==> config.mk <==
export PLATFORM = ihp-sg13g2
export DESIGN_NAME = rr_x_in_arb
export DESIGN_NICKNAME = d
export VERILOG_FILES = /design/src/rtl/rr_x_in_arb_pkg.sv /design/src/rtl/rr_x_in_arb_prio_enc.sv /design/src/rtl/rr_x_in_arb.sv
export SDC_FILE = /design/constraint.sdc
export NUM_CORES = 1
export LEC_CHECK = 0
export BUFFER_PORTS_ARGS = -buffer_cell sg13g2_buf_4
export CORE_MARGIN = 17
export CORE_UTILIZATION = 52
export DETAILED_ROUTE_END_ITERATION = 10
export GPL_TIMING_DRIVEN = 0
export PLACE_DENSITY = 0.71
export SYNTH_ARGS = -nofsm -noshare
export SYNTH_HDL_FRONTEND = slang
export SYNTH_HIERARCHICAL = 1
export SYNTH_SLANG_ARGS = --single-unit
==> constraint.sdc <==
create_clock -name clk -period 4.25 [get_ports clk]
set_input_delay 0.6375 -clock clk [delete_from_list [all_inputs] [get_ports clk]]
set_output_delay 0.6375 -clock clk [all_outputs]
set_load 0.02 [all_outputs]
==> src/rtl/rr_x_in_arb_pkg.sv <==
`default_nettype none
// +----------------------------------------------------------------------+
// | Module  : rr_x_in_arb_pkg                                            |
// | Purpose : Shared definitions for the round-robin NoC input arbiter:  |
// |           default sizing and FSM state encodings.                    |
// | Revision: 1.0  initial release                                       |
// +----------------------------------------------------------------------+
package rr_x_in_arb_pkg;

    // Default sizing: 5 arbitrated inputs, 3-bit index/pointer
    localparam int C_IO_SIZE_DEF = 5;
    localparam int C_IO_W_DEF    = 3;

    // Arbiter FSM state encoding
    typedef logic [0:0] state_t;
    localparam state_t C_ST_IDLE  = 1'b0;
    localparam state_t C_ST_GRANT = 1'b1;

endpackage : rr_x_in_arb_pkg
`default_nettype wire

==> src/rtl/rr_x_in_arb_prio_enc.sv <==
`default_nettype none
// +----------------------------------------------------------------------+
// | Module  : rr_x_in_arb_prio_enc                                       |
// | Purpose : Lowest-set-bit priority encoder used on the rotated        |
// |           request vector.                                            |
// | Ports   : req   in  IO_SIZE  request vector (already rotated)        |
// |           found out 1        at least one bit of req is set          |
// |           enc   out IO_W     index of the lowest set bit (0 if none)|
// | Revision: 1.0  initial release                                       |
// +----------------------------------------------------------------------+
module rr_x_in_arb_prio_enc
    import rr_x_in_arb_pkg::*;
#(
    parameter int IO_SIZE = C_IO_SIZE_DEF,
    parameter int IO_W    = C_IO_W_DEF
) (
    input  logic [IO_SIZE-1:0] req,
    output logic               found,
    output logic [IO_W-1:0]    enc
);

    // Scan from the top down so the lowest set bit is the last one written
    always_comb begin
        found = |req;
        enc   = '0;
        for (int i = IO_SIZE - 1; i >= 0; i--) begin
            if (req[i]) begin
                enc = IO_W'(i);
            end
        end
    end

endmodule : rr_x_in_arb_prio_enc
`default_nettype wire

==> src/rtl/rr_x_in_arb.sv <==
`default_nettype none
// +----------------------------------------------------------------------+
// | Module  : rr_x_in_arb                                                |
// | Purpose : Round-robin, packet-locking arbiter for one NoC output     |
// |           port. A grant is held until the winner's tail flit is      |
// |           accepted (or the winner withdraws its request); the        |
// |           priority pointer then moves past the released input.       |
// | Ports   : clk         in  1        rising-edge clock                 |
// |           rst_n       in  1        asynchronous active-low reset     |
// |           request     in  IO_SIZE  per-input head-flit request       |
// |           tail        in  IO_SIZE  per-input head flit is the tail   |
// |           ack         in  1        granted flit accepted this cycle  |
// |           grant       out IO_SIZE  one-hot grant (registered)        |
// |           grant_valid out 1        grant is active (registered)      |
// |           grant_idx   out IO_W     binary granted index (registered) |
// | Revision: 1.0  initial release                                       |
// +----------------------------------------------------------------------+
module rr_x_in_arb
    import rr_x_in_arb_pkg::*;
#(
    parameter int IO_SIZE = C_IO_SIZE_DEF,
    parameter int IO_W    = C_IO_W_DEF
) (
    input  logic               clk,
    input  logic               rst_n,
    input  logic [IO_SIZE-1:0] request,
    input  logic [IO_SIZE-1:0] tail,
    input  logic               ack,
    output logic [IO_SIZE-1:0] grant,
    output logic               grant_valid,
    output logic [IO_W-1:0]    grant_idx
);

    state_t               r_state;
    logic [IO_SIZE-1:0]   r_grant;
    logic [IO_W-1:0]      r_grant_idx;
    logic [IO_W-1:0]      r_ptr;

    logic                 w_req_held;
    logic                 w_tail_held;
    logic                 w_release;
    logic [IO_W-1:0]      w_ptr_inc;
    logic [IO_W-1:0]      w_arb_ptr;
    logic [IO_SIZE-1:0]   w_arb_req;
    logic [IO_SIZE-1:0]   w_rot;
    logic                 w_found;
    logic [IO_W-1:0]      w_enc;
    logic [IO_W:0]        w_sum;
    logic [IO_W-1:0]      w_win;
    logic [IO_SIZE-1:0]   w_win_onehot;

    // r_grant is one-hot on r_grant_idx, so masking with it selects the
    // granted input's request/tail bit without a variable index.
    assign w_req_held  = |(request & r_grant);
    assign w_tail_held = |(tail & r_grant);

    // Release on tail acceptance or on the winner withdrawing its request
    assign w_release = (r_state == C_ST_GRANT) && ((ack && w_tail_held) || !w_req_held);

    assign w_ptr_inc = (r_grant_idx == IO_W'(IO_SIZE - 1)) ? '0 : r_grant_idx + IO_W'(1);

    // On release, arbitrate with the advanced pointer and the releasing
    // input masked out so it cannot win back-to-back.
    assign w_arb_ptr = w_release ? w_ptr_inc : r_ptr;
    assign w_arb_req = w_release ? (request & ~r_grant) : request;

    // Rotate right by the pointer: w_rot[i] = w_arb_req[(i + ptr) mod IO_SIZE]
    always_comb begin
        w_rot = '0;
        for (int i = 0; i < IO_SIZE; i++) begin
            for (int k = 0; k < IO_SIZE; k++) begin
                if (((i + int'(w_arb_ptr)) % IO_SIZE) == k) begin
                    w_rot[i] = w_arb_req[k];
                end
            end
        end
    end

    rr_x_in_arb_prio_enc #(
        .IO_SIZE (IO_SIZE),
        .IO_W    (IO_W)
    ) u_prio_enc (
        .req   (w_rot),
        .found (w_found),
        .enc   (w_enc)
    );

    // Map the rotated winner back to an absolute index (modulo IO_SIZE)
    assign w_sum = {1'b0, w_enc} + {1'b0, w_arb_ptr};
    assign w_win = (w_sum >= (IO_W + 1)'(IO_SIZE)) ? IO_W'(w_sum - (IO_W + 1)'(IO_SIZE))
                                                   : IO_W'(w_sum);
    assign w_win_onehot = IO_SIZE'(1) << w_win;

    always_ff @(posedge clk or negedge rst_n) begin
        if (!rst_n) begin
            r_state     <= C_ST_IDLE;
            r_grant     <= '0;
            r_grant_idx <= '0;
            r_ptr       <= '0;
        end else if (r_state == C_ST_IDLE) begin
            if (w_found) begin
                r_grant     <= w_win_onehot;
                r_grant_idx <= w_win;
                r_state     <= C_ST_GRANT;
            end
        end else begin
            // Locked: only a release changes anything
            if (w_release) begin
                r_ptr <= w_ptr_inc;
                if (w_found) begin
                    r_grant     <= w_win_onehot;
                    r_grant_idx <= w_win;
                end else begin
                    r_grant     <= '0;
                    r_grant_idx <= '0;
                    r_state     <= C_ST_IDLE;
                end
            end
        end
    end

    assign grant       = r_grant;
    assign grant_idx   = r_grant_idx;
    assign grant_valid = (r_state == C_ST_GRANT);

endmodule : rr_x_in_arb
`default_nettype wire
---- After elaboration in Yosys (flattened, before gate mapping) ----
Index checks and enable logic that the tools add are counted.
operators by class
  divide/modulo/power cells ............... 5
  bitwise operators ....................... 4
  $lt $le $gt $ge ......................... 1
  equal/unequal tests ..................... 22
  multiplexer cells ....................... 45
  reductions and logical operators ........ 14
  $add $sub $neg .......................... 7
  shift operators ......................... 1
  $mul .................................... 0
operators with widths
  kind                   number
  $eq 32x3->1 const B    10
  $eq 32x2->1 const B    5
  $eq 32x4->1 const B    5
  $logic_not 32->1       5
  $mod 32x4->32 const B  4
  $mux 3                 12
  $mod 4x4->32 const B   1
  $mux 1                 28
  $mux 5                 5
  $and 5x5->5            3
  $reduce_or 5->1        3
  $add 2x3->4 const A    2
  $not 5->5              1
  $shl 1x3->5 const A    1
  $add 1x3->4 const A    1
  $add 3x3->4            1
  $add 3x3->4 const A    1
  $ge 4x3->1 const B     1
  $add 3x1->3 const B    1
  $eq 3x3->1 const B     1
  $sub 3x3->3 const B    1
  $logic_and 1x1->1      2
  $ne 2x1->1 const B     1
  $reduce_and 2->1       1
  3 further kinds        3
storage, ports and cells
  bits in read-only memories .............. 0
  bits in writable memories ............... 0
  register bits ........................... 12
  memories kept ........................... 0
  latch bits .............................. 0
  word-level logic and storage cells ...... 103
  bits of input ports ..................... 13
  output and inout port bits .............. 9

---- Logic depth before layout (Yosys ltp) ----
Gate-level depths: netlist of the first run.
  depth in word-level cells ............... 26
  gate-level depth with buffers ........... 23
  depth with buffers taken out ............ 20

---- Hierarchy ----
The synthesis of the first run kept the hierarchy.
modules (own cells, without submodules)
  module                area an instance (um^2)  cells each  instances  seq. area each (um^2)
  rr_x_in_arb           2617.9                   202         1          587.9
  rr_x_in_arb_prio_enc  79.8                     8           1          0.0

---- Least setup slack after synthesis of the first run ----
Ideal clock, no wire load.
  path kind ............................... in2reg
  start ................................... input port request[4]
  end ..................................... register r_grant[1], in the netlist grant[1]
  path slack .............................. 998 ps
  stages on the path ...................... 22
  buffers on the path ..................... 3
  required time ........................... 4123 ps
  setup time .............................. 127 ps
  arrival ................................. 3125 ps
  path through ............................ a22oi_1 > nand4_1 > o21ai_1 > mux2_1 > buf_8 > inv_4 > buf_2 > nand2_1 > o21ai_1 > a221oi_1 > nor3_1 > a21oi_1 > nor4_2 > and2_1 > buf_1 > inv_1 > mux4_1 > mux2_1 > nand4_1 > a21oi_2 > nand2_2 > o21ai_1
on the way
  elaborated cells between the ends (all ways) .. 85
  classes of those cells .................. add/sub (6); div (5); order compare (1); eq/ne (21); shift (1); mux (37); bitwise (2); reduce/logical (12)
RTL lines
  item                                       RTL line            text
  from (decl)                                rr_x_in_arb.sv:26   input logic [IO_SIZE-1:0] request,
  $and 5x5->5                                rr_x_in_arb.sv:54   assign w_req_held = |(request & r_grant);
  $reduce_or 5->1                            rr_x_in_arb.sv:54
  $logic_not 1->1                            rr_x_in_arb.sv:58   assign w_release = (r_state == C_ST_GRANT) && ((ack && w_tail_held) || !w_req_held);
  $logic_or 1x1->1                           rr_x_in_arb.sv:58
  $logic_and 1x1->1                          rr_x_in_arb.sv:58
  $mux 3                                     -
  $add 1x3->4                                rr_x_in_arb.sv:72   if (((i + int'(w_arb_ptr)) % IO_SIZE) == k) begin
  $mod 32x4->32                              rr_x_in_arb.sv:72
  [... 6 more ...]                           -
  via w_rot[1]                               rr_x_in_arb.sv:45   logic [IO_SIZE-1:0] w_rot;
  [... 2 more ...]                           -
  via w_enc[2]                               rr_x_in_arb.sv:47   logic [IO_W-1:0] w_enc;
  $add 3x3->4 (*)                            rr_x_in_arb.sv:89   assign w_sum = {1'b0, w_enc} + {1'b0, w_arb_ptr};
  $ge 4x3->1 or $sub 3x3->3 (tied branches)  rr_x_in_arb.sv:90   assign w_win = (w_sum >= (IO_W + 1)'(IO_SIZE)) ? IO_W'(w_sum - (IO_W + 1)'(IO_SIZE))
  $mux 3 (*)                                 rr_x_in_arb.sv:90
  $shl 1x3->5 (*)                            rr_x_in_arb.sv:92   assign w_win_onehot = IO_SIZE'(1) << w_win;
  $mux 5                                     rr_x_in_arb.sv:110  if (w_found) begin
  $mux 5                                     rr_x_in_arb.sv:108  if (w_release) begin
  $mux 5 (*)                                 rr_x_in_arb.sv:100  end else if (r_state == C_ST_IDLE) begin
  to (signal assigned)                       rr_x_in_arb.sv:102  r_grant <= w_win_onehot;
  to (signal assigned)                       rr_x_in_arb.sv:111  r_grant <= w_win_onehot;
  to (decl)                                  rr_x_in_arb.sv:35   logic [IO_SIZE-1:0] r_grant;
Mark *: on every way through the listed nets, which the timed path passes. The rest lies on a longest branch. The select of a mux whose other input is x is not followed.
A chain may end at the register's enable or synchronous reset.

---- Worst setup path in the final report of the first run ----
  start ................................... input port request[1]
  end ..................................... register r_grant[4], in the netlist grant[4]
The elaborated chain is that of the path after synthesis.

==> results_dict.tcl, run 1 <==
set metrics [dict create \
    synth_comb_area_leader "simple AND/OR/NAND/NOR gates" \
    clk_pin_slew_ns 0.04 \
    synth_fp_nets 223 \
    status "completed" \
    syn_to_final_growth_pct 18.4 \
    grt_pass1_wl_um 10100 \
    dieHeight_um 106 \
    synth_area_um2 2700 \
    route.antenna.remaining_nets 0 \
    grt_pass1_vias 1663 \
    synth_compound_area_share_pct 22.5 \
    dpl.hpwl_um 5040 \
    grt_overflow_total 0 \
    place_ws_ns -0.0147 \
    min_period_over_period_pct 92.1 \
    dr.pass1.iters 4 \
    wl_metal2_um 3380 \
    reg2regPathDepth 26 \
    reg2reg_to "grant[4]" \
    final.min_clock_period_ns 3.92 \
    arrival_ns 3.97 \
    synth.yosys.seq_area_share_pct 21.8 \
    cp_max_fo 8 \
    fillers 274 \
    grt_max_degree 9 \
    cts_tree "built" \
    clk_path_buf_depth 2 \
    worst_pin_slew_ns 0.357 \
    initial_core_util_pct 55.4 \
    syn_avg_cell_area_um2 12.8 \
    r2r_start "grant[4]" \
    antenna_found_initial 0 \
    nets 267 \
    min_path_type "flip-flop to flip-flop" \
    vias 1691 \
    dr_wl_metal3_um 2560 \
    drtIter0Drc 117 \
    crit_type "input port to flip-flop" \
    portBuffers 21 \
    tns_ns 0 \
    diodes 0 \
    rrSetupSlack_ns 0.56 \
    drv_fanout 0 \
    final_area_um2 3190 \
    track_usage_pct 7.93 \
    hold-path-endpoint "grant[1]" \
    root_buffer "buf_4" \
    final_common_cell "nand2_1" \
    post_dp_cell_area_um2 3100 \
    syn-instance-count 210 \
    die_area_um2 11200 \
    required_ns 4.31 \
    core_um2 4870 \
    synth_cell_types 33 \
    synth_xor_area_share_pct 3.23 \
    slew_headroom_pct 85.8 \
    synthMuxAreaShare_pct 15.1 \
    maxCapViolCount 0 \
    dr_wl_metal4_um 245 \
    routed_wl_um 6190 \
    fin_util_pct 65.6 \
    wl_per_cell_um 24.6 \
    multi_input_area_um2 1850 \
    ios 22 \
    ys_seq_elements 12 \
    n_tap_cell 0 \
    hp-start "grant[1]" \
    clock_latency_ns 0.17 \
    num_rows 18 \
    setup_ws_ns 0.334 \
    mostFrequentLayoutCells "nand2_1, buf_4, buf_1" \
    critPathLaunchType "input port" \
    drc 0 \
    die_x_um 106 \
    yosys_warnings 4 \
    timing.final.hold_violations 0 \
    slew_viol_final 0 \
    drive_above_1_share_pct 17.1 \
    finalSetupViolCount 0 \
    via_per_inst 6.71 \
    endpoint_kind "flip-flop" \
    min_path_cells 2 \
    place.gp.congestion 0.479 \
    cts_inserted_buffers 3 \
    synth-simple-area-share_pct 27.6 \
    max_freq_ghz 0.255 \
    skew_ns 0.000559 \
    h-tree-depth 1 \
    rsz0062_at_grt "false" \
    numClockSinks 12 \
    layout.area.seq_um2 588 \
]
[cells in the mapped netlist (all sizes together)]
cell | n | area [um2]
nand2 | 33 | 243
inv | 20 | 120
mux2 | 18 | 332
o21ai | 18 | 163
nor2 | 14 | 102
a221oi | 13 | 189
a21oi | 12 | 114
dfrbpq | 12 | 588
buf | 11 | 143
nand2b | 8 | 72.6
a22oi | 7 | 75.9
and2 | 6 | 54.4
nand3 | 6 | 54.4
a21o | 5 | 63.5
nor3 | 5 | 45.4
and3 | 3 | 38.1
nand4 | 3 | 32.7
xnor2 | 3 | 43.5
xor2 | 3 | 43.5
and4 | 2 | 29.0
mux4 | 2 | 76.2
nor4 | 2 | 32.7
or2 | 2 | 18.1
nor2b | 1 | 9.07
or4 | 1 | 14.5
[timing repair]
action	CTS	global route
endpoints found under the setup margin	0	8
hold endpoints to repair	0	0
hold buffers	0	0
gates resized for setup	0	1
setup buffers	0	5
[through the flow]
step	instances	hold slack, ns
3_3_place_gp	231	0.353
3_5_place_dp	244	0.357
6_report	252	0.369
2_1_floorplan	210	0.356
4_1_cts	247	0.368
5_1_grt	252	0.401
[final cells by class]
cell class / count / share of cell area, %
Multi-Input combinational cell: 167 / 58.1
Sequential cell: 12 / 18.4
Timing Repair Buffer: 39 / 13.9
Buffer: 11 / 4.49
Inverter: 20 / 3.75
Clock buffer: 3 / 1.36
[state kept, by name, summed over array words and instances, names as in the netlist]
signal,cells
r_ptr,3
grant_idx,3
grant_valid,1
grant,5
[worst max-delay path, cell delays in order]
cell and delay (ns):
buf_4 0.07, a22oi_1 0.12, nand4_1 0.17, o21ai_1 0.07
buf_2 0.12, mux2_1 0.18, buf_8 0.08, buf_1 0.17
inv_4 0.08, buf_2 0.10, buf_1 0.19, nand2_1 0.10
o21ai_1 0.06, a221oi_1 0.12, nor3_1 0.11, a21oi_1 0.10
nor4_2 0.18, and2_1 0.19, buf_1 0.12, buf_1 0.18
nor3_1 0.08, mux2_2 0.17, nor4_1 0.12, a21o_1 0.11
a21o_1 0.17, or2_1 0.13, o21ai_1 0.06
[logic make-up (layout without fill, tap and decap cells)]
logic type             Yosys count  count (layout)
AO/OA/AOI/OAI                   55              55
multiplexers                    20              20
buffers and inverters           31              73
XOR/XNOR                         6               6
AND/OR/NAND/NOR                 86              86
flip-flops                      12              12
[worst max path at each step]
stage | from | to | depth (start not counted)
finish | request[1] | grant[4] | 27
CTS | request[1] | grant[3] | 26
global placement | request[1] | grant[1] | 23
global route | request[1] | grant[4] | 27
floorplan | request[4] | grant[1] | 22
detailed placement | request[1] | grant[3] | 26
[layer usage]
metal	vias up	track usage (%)	share of wire [%]
Metal5	-	0	0
Metal4	0	0.0873	4.0
Metal3	72	11.6	41
Metal1	845	-	-
Metal2	774	21.3	55
Power of run 1 is left out: the tool's default activity adds up to more than one toggle a clock period on the data nets, which glitch-free logic cannot reach.
==> run 2: changes to the inputs <==
--- a/config.mk
+++ b/config.mk
@@ -11,6 +11,7 @@
 export DETAILED_ROUTE_END_ITERATION = 10
 export GPL_TIMING_DRIVEN = 0
 export PLACE_DENSITY = 0.71
+export RECOVER_POWER = 50
 export SYNTH_ARGS = -nofsm -noshare
 export SYNTH_HDL_FRONTEND = slang
 export SYNTH_HIERARCHICAL = 1
==> run 2 against run 1 <==
Against the previous run: final area decreased by 0.91%; clock skew barely moved; global-route usage stayed put; flip-flop and latch count stayed put; final cell count unchanged; worst setup slack better by 0.013 ns; maximum frequency is 0.34% higher.
==> results_dict.tcl, run 2 (synthesis results as in run 1) <==
set metrics [dict create \
    largest_reg_flops 5 \
    core_um2 4870 \
    hp-start "grant[1]" \
    worst_pin_slew_ns 0.350 \
    route.antenna.remaining_nets 0 \
    finalSetupViolCount 0 \
    vias 1699 \
    drtIter0Drc 123 \
    initial_core_util_pct 55.4 \
    cp-startpoint "request[1]" \
    rsz0062_at_grt "false" \
    dr.pass1.iters 4 \
    final.min_clock_period_ns 3.90 \
    cts_tree "built" \
    reg2regPathDepth 26 \
    reg2reg_to "grant[4]" \
    max_freq_ghz 0.256 \
    dpl.hpwl_um 5040 \
    timing.final.hold_violations 0 \
    via_per_inst 6.74 \
    clock_latency_ns 0.17 \
    layout.area.seq_um2 588 \
    mostFrequentLayoutCells "nand2_1, buf_1, buf_4" \
    skew_ns 0.000867 \
    dp.cells 244 \
    numClockSinks 12 \
    multi_input_area_um2 1850 \
    grt_pass1_wl_um 10100 \
    rrSetupSlack_ns 0.57 \
    arrival_ns 3.96 \
    die_x_um 106 \
    cts_inserted_buffers 3 \
    min_period_over_period_pct 91.8 \
    track_usage_pct 7.93 \
    dr_wl_metal4_um 381 \
    cts_hold_buf 0 \
    routed_wl_um 6180 \
    required_ns 4.31 \
    wl_per_cell_um 24.5 \
    slew_viol_final 0 \
    wl_metal2_um 3220 \
    drive_above_1_share_pct 15.1 \
    dr_wl_metal3_um 2580 \
    clk_path_buf_depth 2 \
    portBuffers 21 \
    setup.worst_path.end "grant[4]" \
    status "completed" \
    diodes 0 \
    dieHeight_um 106 \
    grt_overflow_total 0 \
    slew_headroom_pct 86.0 \
    clk_pin_slew_ns 0.04 \
    num_rows 18 \
    place.gp.congestion 0.479 \
    endpoint_kind "flip-flop" \
    die_area_um2 11200 \
    final_cells 252 \
    critPathLaunchType "input port" \
    n_tap_cell 0 \
    drv_fanout 0 \
    root_buffer "buf_4" \
    grt_max_degree 9 \
    syn_to_final_growth_pct 17.3 \
    antenna_found_initial 0 \
    cp_max_fo 8 \
    crit_type "input port to flip-flop" \
    min_path_type "flip-flop to flip-flop" \
    ios 22 \
    final_common_cell "nand2_1" \
    r2r_start "grant[4]" \
    grt_pass1_vias 1663 \
    fillers 278 \
    h-tree-depth 1 \
    hold_slack_ns 0.365 \
    maxCapViolCount 0 \
    nets 267 \
    top_layer "Metal4" \
    drc 0 \
]
run 2: cell types whose count changed in the layout (fill, tap and decap cells not counted), sizes merged:
cell         delta
dlygate4sd2     +1
buf             -1
run 2: timing repair:
item,in CTS,in global routing
resized for setup,0,1
endpoints found under the setup margin,0,8
setup buffers,0,5
run 2: worst min path at each step:
stage,slack (ns),endpoint,cells past startpoint
finish,0.37,grant[1],2
global route,0.40,grant[1],2
CTS,0.37,grant[1],2
detailed placement,0.36,grant[1],2
global placement,0.35,grant[1],2
floorplan,0.36,grant[1],2
run 2: final cells by class:
cell class	instances	share of cell area [%]
Buffer	11	4.53
Sequential cell	12	18.6
Multi-Input combinational cell	167	58.6
Timing Repair Buffer	39	13.1
Clock buffer	3	1.38
Inverter	20	3.78
run 2: critical path: stages:
cell      delay [ns]
buf_4           0.07
a22oi_1         0.11
nand4_1         0.17
o21ai_1         0.07
buf_2           0.12
mux2_1          0.18
buf_8           0.08
buf_1           0.17
inv_4           0.08
buf_2           0.10
buf_1           0.19
nand2_1         0.10
o21ai_1         0.06
a221oi_1        0.12
nor3_1          0.11
a21oi_1         0.10
nor4_2          0.18
and2_1          0.19
buf_1           0.12
buf_1           0.17
nor3_1          0.08
mux2_2          0.17
nor4_1          0.12
a21o_1          0.11
a21o_1          0.17
or2_1           0.13
o21ai_1         0.06
run 2: metrics by stage:
stage                     cell area, um2  setup TNS, ns  util [%]  setup slack [ns]
final                               3160              0      65.0             0.347
after global routing                3160              0      65.0            0.0556
after CTS                           3140              0      64.5             0.159
after detailed placement            3100        -0.0221      63.6           -0.0147
after global placement              3000              0      61.7             0.353
after floorplan                     2700              0         -             0.998
run 2: routing by layer:
metal / vias to the layer above / track usage, %
Metal2: 764 / 21.3
Metal1: 847 / -
Metal4: 0 / 0.0873
Metal3: 88 / 11.6
Metal5: - / 0
Power of run 2 is left out for the same reason.
==> run 3: changes to the inputs <==
--- a/config.mk
+++ b/config.mk
@@ -10,7 +10,7 @@
 export CORE_UTILIZATION = 52
 export DETAILED_ROUTE_END_ITERATION = 10
 export GPL_TIMING_DRIVEN = 0
-export PLACE_DENSITY = 0.71
+export PLACE_DENSITY = 0.72
 export RECOVER_POWER = 50
 export SYNTH_ARGS = -nofsm -noshare
 export SYNTH_HDL_FRONTEND = slang
==> run 3 against run 2 <==
Against the previous run: critical path type unchanged; flip-flop and latch count is the same; clock-buffer cell count is the same; critical path depth shrank 1; via count shrank 2.7%; non-clock buffer count shrank 2.
==> results_dict.tcl, run 3 (synthesis results as in run 1) <==
set metrics [dict create \
    tns_ns 0 \
    grt_pass1_vias 1632 \
    numClockSinks 12 \
    diodes 0 \
    antenna_found_initial 0 \
    crit_type "input port to flip-flop" \
    final_area_um2 3130 \
    clk_pin_slew_ns 0.04 \
    grt_overflow_total 0 \
    drive_above_1_share_pct 14.0 \
    place.gp.congestion 0.473 \
    skew_ns 0.000853 \
    largest_reg_flops 5 \
    mostFrequentLayoutCells "nand2_1, buf_1, buf_4" \
    worst_pin_slew_ns 0.333 \
    setup_ws_ns 0.323 \
    finalSetupViolCount 0 \
    fillers 280 \
    cpMostUsedCell "buf_1" \
    dieHeight_um 106 \
    worst_path_max_delay_cell "nand4_1" \
    cts_tree "built" \
    min_period_over_period_pct 92.4 \
    maxCapViolCount 0 \
    dpl.hpwl_um 5050 \
    core_um2 4870 \
    dp.cells 244 \
    final_common_cell "nand2_1" \
    slew_viol_final 0 \
    drv_fanout 0 \
    via_per_inst 6.61 \
    max_freq_ghz 0.255 \
    rsz0062_at_grt "false" \
    dr.pass1.iters 4 \
    clock_latency_ns 0.17 \
    drtIter0Drc 168 \
    wl_metal2_um 3330 \
    cp_max_fo 8 \
    final_cells 250 \
    place_ws_ns -0.0476 \
    min_path_type "flip-flop to flip-flop" \
    dr_wl_metal3_um 2450 \
    portBuffers 21 \
    cts_inserted_buffers 3 \
    routed_wl_um 6000 \
    syn_to_final_growth_pct 16.1 \
    endpoint_kind "flip-flop" \
    route.antenna.remaining_nets 0 \
    num_rows 18 \
    layout.area.seq_um2 588 \
    h-tree-depth 1 \
    arrival_ns 3.97 \
    drc 0 \
    ios 22 \
    critPathLaunchType "input port" \
    timing.final.hold_violations 0 \
    dr_wl_metal4_um 217 \
    cts_hold_buf 0 \
    die_x_um 106 \
    n_tap_cell 0 \
    final.min_clock_period_ns 3.93 \
    top_layer "Metal4" \
    grt_pass1_wl_um 9890 \
    initial_core_util_pct 55.4 \
    cpPeakStageDelay_ns 0.23 \
    track_usage_pct 7.69 \
    status "completed" \
    die_area_um2 11200 \
    wl_per_cell_um 24.0 \
    clk_path_buf_depth 2 \
    slew_headroom_pct 86.7 \
    root_buffer "buf_4" \
    grt_max_degree 9 \
    nets 265 \
    post_dp_cell_area_um2 3100 \
    required_ns 4.29 \
    vias 1653 \
    multi_input_area_um2 1850 \
]
run 3: changes by cell type in the layout (fill, tap and decap cells not counted), sizes merged:
cell  delta
buf      -2
run 3: cell type report:
cell class | count | area share [%]
Buffer | 11 | 4.57
Sequential cell | 12 | 18.8
Inverter | 20 | 3.82
Clock buffer | 3 | 1.39
Timing Repair Buffer | 37 | 12.5
Multi-Input combinational cell | 167 | 58.9
run 3: path summary, 6_finish.rpt:
kind                            startpoint      endpoint  slack [ns]  cells after the start
worst min-delay path              grant[0]      grant[0]        0.36                      2
max in group asynchronous            rst_n      grant[4]        3.21                      2
worst min register to register    grant[0]      grant[0]        0.36                      2
worst max register to register    grant[4]      grant[1]        0.54                     25
min in group asynchronous            rst_n  grant_idx[2]        0.91                      2
worst max-delay path            request[1]      grant[1]        0.32                     26
run 3: metrics by stage:
stage / util (%) / hold WS (ns)
CTS: 64.5 / 0.373
global route: 64.4 / 0.384
detailed placement: 63.6 / 0.361
finish: 64.4 / 0.364
global placement: 61.7 / 0.352
floorplan: - / 0.356
run 3: routing by layer:
layer   global-route usage, %  vias up
Metal5                      0        -
Metal4                 0.0437        0
Metal3                   10.9       50
Metal2                   21.0      751
Metal1                      -      852
run 3: worst max-delay path, delay by kind of cell:
kind | cells | cell delay (ns)
AOI/OAI and AO/OA | 7 | 0.74
buffers and inverters | 9 | 1.09
muxes | 3 | 0.45
and+or+nand+nor | 7 | 1.05
run 3: what timing repair did:
action	4_1_cts	5_1_grt
resized for setup	0	0
setup buffers	0	3
setup endpoints to repair	0	8
Power of run 3 is left out for the same reason.
